## config.mk

```make
export PLATFORM = ihp-sg13g2
export DESIGN_NAME = imem_loader
export DESIGN_NICKNAME = d
export VERILOG_FILES = /design/src/rtl/imem_loader_pkg.sv /design/src/rtl/imem_loader_byte_packer.sv /design/src/rtl/imem_loader.sv
export SDC_FILE = /design/constraint.sdc
export NUM_CORES = 1
export LEC_CHECK = 0
export ABC_AREA = 1
export BUFFER_PORTS_ARGS = -buffer_cell sg13g2_buf_4
export CAP_MARGIN = 40
export CORE_MARGIN = 25
export CORE_UTILIZATION = 52
export DETAILED_ROUTE_END_ITERATION = 10
export GPL_TIMING_DRIVEN = 0
export PLACE_DENSITY = 0.78
export SYNTH_ARGS = -nofsm -noshare
export SYNTH_HDL_FRONTEND = slang
export SYNTH_SLANG_ARGS = --single-unit
```

## constraint.sdc

```tcl
create_clock -name clk -period 1.65 [get_ports clk]
set_clock_uncertainty 0.2 [all_clocks]
set_input_delay 0 -clock clk [delete_from_list [all_inputs] [get_ports clk]]
set_output_delay 0 -clock clk [all_outputs]
set_load 0.02 [all_outputs]
```

## src/rtl/imem_loader_pkg.sv

```systemverilog
// imem_loader_pkg: shared definitions for the instruction-memory loader.
//   IMEM_ADDR_W    - instruction memory word-address width
//   IMEM_WORDS     - instruction memory depth in words
//   loader_state_t - loader FSM state encoding
package imem_loader_pkg;

  localparam int IMEM_ADDR_W = 10;
  localparam int IMEM_WORDS  = 1 << IMEM_ADDR_W;

  typedef enum logic [2:0] {
    ST_LEN  = 3'd0,
    ST_DATA = 3'd1,
    ST_CSUM = 3'd2,
    ST_DONE = 3'd3,
    ST_ERR  = 3'd4
  } loader_state_t;

endpackage

```

## src/rtl/imem_loader_byte_packer.sv

```systemverilog
// byte_packer: assembles four bytes, low byte first, into a 32-bit word.
//   clk, reset      - clock, synchronous active-low reset
//   clear           - return to lane 0 and drop any partial word
//   byte_valid      - a byte is being consumed this cycle
//   byte_data       - the byte
//   word_valid      - this cycle's byte completes a word
//   word            - completed word, valid while word_valid is high
// The fourth byte is folded in combinationally so the owner can act on
// the full word in the same cycle the last byte is accepted.
module byte_packer (
  input  logic        clk,
  input  logic        reset,
  input  logic        clear,
  input  logic        byte_valid,
  input  logic [7:0]  byte_data,
  output logic        word_valid,
  output logic [31:0] word
);

  logic [1:0]  lane;
  logic [23:0] partial;

  always_ff @(posedge clk) begin
    if (!reset || clear) begin
      lane    <= '0;
      partial <= '0;
    end else if (byte_valid) begin
      lane <= lane + 2'd1;
      case (lane)
        2'd0:    partial[7:0]   <= byte_data;
        2'd1:    partial[15:8]  <= byte_data;
        2'd2:    partial[23:16] <= byte_data;
        default: partial        <= partial;
      endcase
    end
  end

  assign word_valid = byte_valid && (lane == 2'd3);
  assign word       = {byte_data, partial};

endmodule

```

## src/rtl/imem_loader.sv

```systemverilog
// imem_loader: loads a framed byte stream into instruction memory and
// holds the CPU in reset until a complete image with a good checksum
// has been written.
//   Frame: N (4 bytes LE), 4*N payload bytes (LE words), 1 checksum byte
//   (sum of payload bytes mod 256).
//   clk, reset          - clock, synchronous active-low reset
//   in_valid/in_ready   - byte stream handshake, in_data carries the byte
//   start               - re-arm pulse, honoured in DONE/ERR only
//   mem_we/addr/wdata   - instruction memory write port, one word per strobe
//   cpu_hold            - 1 keeps the CPU in reset
//   done, error         - image good / length or checksum fault (sticky)
//   words_written       - words committed in the current frame
module imem_loader
  import imem_loader_pkg::*;
#(
  parameter int ADDR_W = IMEM_ADDR_W
) (
  input  logic              clk,
  input  logic              reset,
  input  logic              in_valid,
  input  logic [7:0]        in_data,
  output logic              in_ready,
  input  logic              start,
  output logic              mem_we,
  output logic [ADDR_W-1:0] mem_addr,
  output logic [31:0]       mem_wdata,
  output logic              cpu_hold,
  output logic              done,
  output logic              error,
  output logic [ADDR_W:0]   words_written
);

  localparam logic [31:0]   WORD_LIMIT = 32'd1 << ADDR_W;
  localparam logic [ADDR_W:0] ONE_W    = 1;

  loader_state_t state, state_nxt;

  logic            accept;
  logic            restart;
  logic            pk_valid;
  logic            word_valid;
  logic [31:0]     word;
  logic [ADDR_W:0] n_words;
  logic [7:0]      csum;
  logic            last_word;

  assign accept   = in_valid && in_ready;
  assign restart  = start && ((state == ST_DONE) || (state == ST_ERR));
  assign pk_valid = accept && ((state == ST_LEN) || (state == ST_DATA));

  // words_written lags by nothing here: the previous word's count is
  // committed at least three cycles before the next word completes.
  assign last_word = ((words_written + ONE_W) == n_words);

  byte_packer u_packer (
    .clk        (clk),
    .reset      (reset),
    .clear      (restart),
    .byte_valid (pk_valid),
    .byte_data  (in_data),
    .word_valid (word_valid),
    .word       (word)
  );

  always_comb begin
    state_nxt = state;
    case (state)
      ST_LEN: begin
        if (word_valid) begin
          if (word > WORD_LIMIT)  state_nxt = ST_ERR;
          else if (word == 32'd0) state_nxt = ST_CSUM;
          else                    state_nxt = ST_DATA;
        end
      end
      ST_DATA: begin
        if (word_valid && last_word) state_nxt = ST_CSUM;
      end
      ST_CSUM: begin
        if (accept) state_nxt = (in_data == csum) ? ST_DONE : ST_ERR;
      end
      ST_DONE, ST_ERR: begin
        if (start) state_nxt = ST_LEN;
      end
      default: state_nxt = ST_LEN;
    endcase
  end

  always_ff @(posedge clk) begin
    if (!reset) begin
      state         <= ST_LEN;
      in_ready      <= 1'b1;
      mem_we        <= 1'b0;
      mem_addr      <= '0;
      mem_wdata     <= '0;
      cpu_hold      <= 1'b1;
      done          <= 1'b0;
      error         <= 1'b0;
      words_written <= '0;
      n_words       <= '0;
      csum          <= '0;
    end else begin
      state  <= state_nxt;
      mem_we <= 1'b0;

      // Status outputs are registered from the next state so they change
      // on the same edge as the state itself.
      in_ready <= (state_nxt == ST_LEN) || (state_nxt == ST_DATA) ||
                  (state_nxt == ST_CSUM);
      done     <= (state_nxt == ST_DONE);
      error    <= (state_nxt == ST_ERR);
      cpu_hold <= (state_nxt != ST_DONE);

      if ((state == ST_LEN) && word_valid) n_words <= word[ADDR_W:0];

      if ((state == ST_DATA) && accept) csum <= csum + in_data;

      if ((state == ST_DATA) && word_valid) begin
        mem_we        <= 1'b1;
        mem_addr      <= words_written[ADDR_W-1:0];
        mem_wdata     <= word;
        words_written <= words_written + ONE_W;
      end

      if (restart) begin
        words_written <= '0;
        csum          <= '0;
      end
    end
  end

endmodule

```

==> results by group <==
Floorplan
  • Tap cell count: 0
  • Row count: 34
  • Die X: around 180 microns
  • Chip height: between 150 and 200 microns
  • CORE AREA: roughly 0.017 sq mm
  • Die ar.: around 0.034 sq mm
  • Io pins: 70
  • Initial core utilization: a little over half

Layout
  • Nets: roughly 860
  • Layout cell share with drive strength beyond 1: between 10% and 20%
  • # diodes: 0
  • Filler Cells Inserted: between 700 and 800
  • Utilization after layout: roughly 72%
  • Layout Cells excl Fill: 848
  • Layout Area Growth over Synthesis: 31.56%

Power
  • Max IR drop VDD: around 7.6 mV
  • P_leak: approximately 380 nW
  • Pwr dens: around 420 mW/mm^2
  • Tot Pwr: ~5 mW

Drt
  • Total Wirelength: between 20 and 25 mm
  • Number of remaining DRC errors: 0
  • Drt initial violations: ~270
  • Routed Antenna Nets: 0
  • Detailed-route via count: between 4,000 and 5,000
  • Per-cell routed wire length: 24.57 microns
  • Vias/cell: 5.634
  • Drt pass-1 iters: 5

Synthesis
  • Yosys warns: 1
  • Mean Syn Cell Area: roughly 16 sq um
  • Post-synthesis instance total: approximately 600
  • Largest family of logic cells by synthesized area: compound AO/OA/AOI/OAI gates
  • Simple-gate portion of the synthesized area: 14.42%
  • Sequential fraction of the synthesis area: a little under three fifths
  • Post-synth cell types: 29
  • Synth Register Bits: roughly 110
  • Compound-Gate Fraction of Synth Area: around 20%
  • Portion of netlist area occupied by mux cells: 0%
  • Xor-xnor portion of the synthesized cell area: 2.654%
  • Synthesized area: roughly 0.0093 sq mm

Placement
  • Pre-CTS WS: -554.9 ps
  • IO Port Bufs: slightly below 70
  • Detail Placement HPWL: about 16 mm
  • Dpl cells: 784
  • GPL Wtd Cong: slightly above 0.5

Global route
  • Largest net degree at the start of global routing: 17
  • Grt total ovfl: 0
  • GRT Total Usage: 8.444%
  • Number of global-route vias before repair: slightly below 5,000
  • Antenna violations before repair: 0
  • First-pass GRT wire length: around 32 mm

Clock network
  • Reg clk slew, reported paths: 40 ps
  • CTS buffer count: 17
  • Worst skew pair latency: approximately 340 ps
  • Clock sinks: around 110
  • Clock buffer depth: 2
  • CTS tree: done
  • CTS Root Cell: buf_4
  • Htree depth: 4

Timing
  • # setup viols final: 2
  • Fin. max-slew vios: 0
  • Period utilization: 103.7%
  • Worst Tran Pin Value: between 300 and 400 ps
  • Final min period: 1711 ps
  • Max-fanout violation count: 1
  • Final worst slack: -61.11 ps
  • Worst relative slew slack: approximately 86%
  • Fmax: roughly 580 MHz
  • Hold_ws: approximately 110 ps
  • RSZ-0062 raised after global routing: true
  • Count of final hold-check violations: 0

Critical path
  • Worst R2R Start: words_written[0]
  • Critical path launch point type: flop
  • R2R setup slack: -60 ps
  • Crit-path max FO: 5
  • Worst setup EP type: flop
  • WS Path Type: flop to flop
  • WP data required: between 1500 and 2000 ps
  • R2r endpoint: state[1]
  • Critical Path End: state[1]
  • Reg2reg path depth: 14
  • Crit path launch: words_written[0]
  • Critical path arrival: 1720 ps

Flow run
  • Max-cap viol count: 0

Outcome
  • Run status: finished with violations
  • Failing checks: max-fanout violations, negative setup slack

Hold path
  • Worst min path class: flop to flop
==> area by class of cell <==
class	count	area, sq um	area share, %
inverter	69	386.5	3.160
clock inverter	7	38.10	0.3115
buffer	28	250.4	2.047
sequential	105	5151	42.12
clock buffer	17	391.9	3.204
tie	105	762.0	6.231
timing repair buffer	138	1745	14.27
multi-input combinational	379	3505	28.66
==> how the worst min path moves through the flow <==
| stage | startpoint | slack, ps | to | depth (start not counted) |
|---|---|---|---|---|
| after floorplan | in_data[7] | -60 | u_packer.partial[15] | 2 |
| after global placement | reset | -20 | mem_wdata[14] | 3 |
| after detailed placement | done | 40 | done | 1 |
| after CTS | in_data[0] | 100 | csum[0] | 5 |
| after global routing | in_data[7] | 110 | u_packer.partial[23] | 4 |
| final | u_packer.partial[16] | 110 | mem_wdata[16] | 2 |
==> worst max-delay path, cell delays in order, from the launching register on <==
cell,delay (ps)
dfrbpq_2,200
buf_8,80
nand2_2,60
nor3_2,110
buf_1,100
nand2_1,100
nand3_1,90
nand2_1,60
nor3_1,140
nand2_1,70
nor2_1,110
nand2_2,60
nor2_2,80
nand2_2,60
a21oi_2,70
==> registers in the layout (all words and copies together) (netlist names) <==
| register | flops |
|---|---|
| n_words | 11 |
| u_packer.lane | 2 |
| mem_addr | 10 |
| state | 2 |
| mem_we | 1 |
| error | 1 |
| mem_wdata | 32 |
| u_packer.partial | 24 |
| cpu_hold | 1 |
| in_ready | 1 |
| done | 1 |
| words_written | 11 |
| csum | 8 |
==> repair_timing <==
action                                  4_1_cts  5_1_grt
hold buffers                                 16        0
gates resized for setup                      26       32
setup buffers                                13       13
pin swaps                                    11       10
endpoints found under the setup margin       80       81
hold endpoints to repair                     66        0
==> routing by layer <==
metal   up-vias  GRT usage, %  routed length [microns]
Metal4        0        0.5181                     1057
Metal5        -             0                        0
Metal1     2472             -                        -
Metal2     2160         22.18                    11170
Metal3      146         12.26                     8605
==> report_power, final <==
| part | total (mW) | switching [mW] | internal [mW] |
|---|---|---|---|
| clock network | 1.36 | 0.617 | 0.745 |
| registers | 3.50 | 0.0192 | 3.49 |
| logic | 0.239 | 0.156 | 0.0825 |
| total | 5.11 | 0.792 | 4.31 |
==> metrics by stage <==
| step | TNS, ps | cell area (sq um) |
|---|---|---|
| finish | -90.04 | 12230 |
| global route | -449.0 | 12230 |
| CTS | -49.24 | 12030 |
| detailed placement | -20260 | 11250 |
| global placement | -8266 | 11040 |
| floorplan | 0 | 10060 |
==> cell families after synthesis <==
family / count (synthesis)
AND/OR/NAND/NOR: 159
buffers and inverters: 99
other: 1
flip-flops: 105
XOR/XNOR: 17
AO/OA/AOI/OAI: 203
==> cells in the mapped netlist <==
| cell | number | area [sq um] |
|---|---|---|
| a21o_1 | 1 | 12.70 |
| a21oi_1 | 102 | 925.3 |
| a21oi_2 | 1 | 14.52 |
| a22oi_1 | 1 | 10.85 |
| and2_1 | 3 | 27.22 |
| and3_1 | 1 | 12.70 |
| buf_1 | 25 | 181.4 |
| buf_16 | 2 | 90.72 |
| buf_2 | 1 | 9.072 |
| buf_8 | 2 | 47.17 |
| dfrbpq_1 | 105 | 5144 |
| inv_1 | 68 | 370.1 |
| inv_2 | 1 | 7.258 |
| nand2_1 | 64 | 464.5 |
| nand2_2 | 5 | 54.43 |
| nand2b_1 | 2 | 18.14 |
| nand3_1 | 26 | 235.9 |
| nand4_1 | 8 | 87.09 |
| nor2_1 | 22 | 159.7 |
| nor2_2 | 1 | 10.89 |
| nor2b_1 | 9 | 81.65 |
| nor3_1 | 9 | 81.65 |
| nor3_2 | 2 | 32.66 |
| nor4_1 | 6 | 65.32 |
| o21ai_1 | 98 | 889.1 |
| or2_1 | 1 | 9.072 |
| tiehi | 1 | 7.258 |
| xnor2_1 | 9 | 130.6 |
| xor2_1 | 8 | 116.1 |
==> placed cells by master, fill, tap and decap left out, types with 16 or more instances in the layout <==
cell type | synthesis | routed
o21ai_1 | 98 | 98
inv_1 | 68 | 70
buf_1 | 25 | 55
nand2_1 | 64 | 58
dfrbpq_1 | 105 | 101
tiehi | 1 | 105
nand3_1 | 26 | 26
buf_4 | 0 | 75
nor2_1 | 22 | 16
a21oi_1 | 102 | 102
buf_8 | 2 | 21
buf_2 | 1 | 16
No activity file was read; power rests on OpenSTA's default activity.
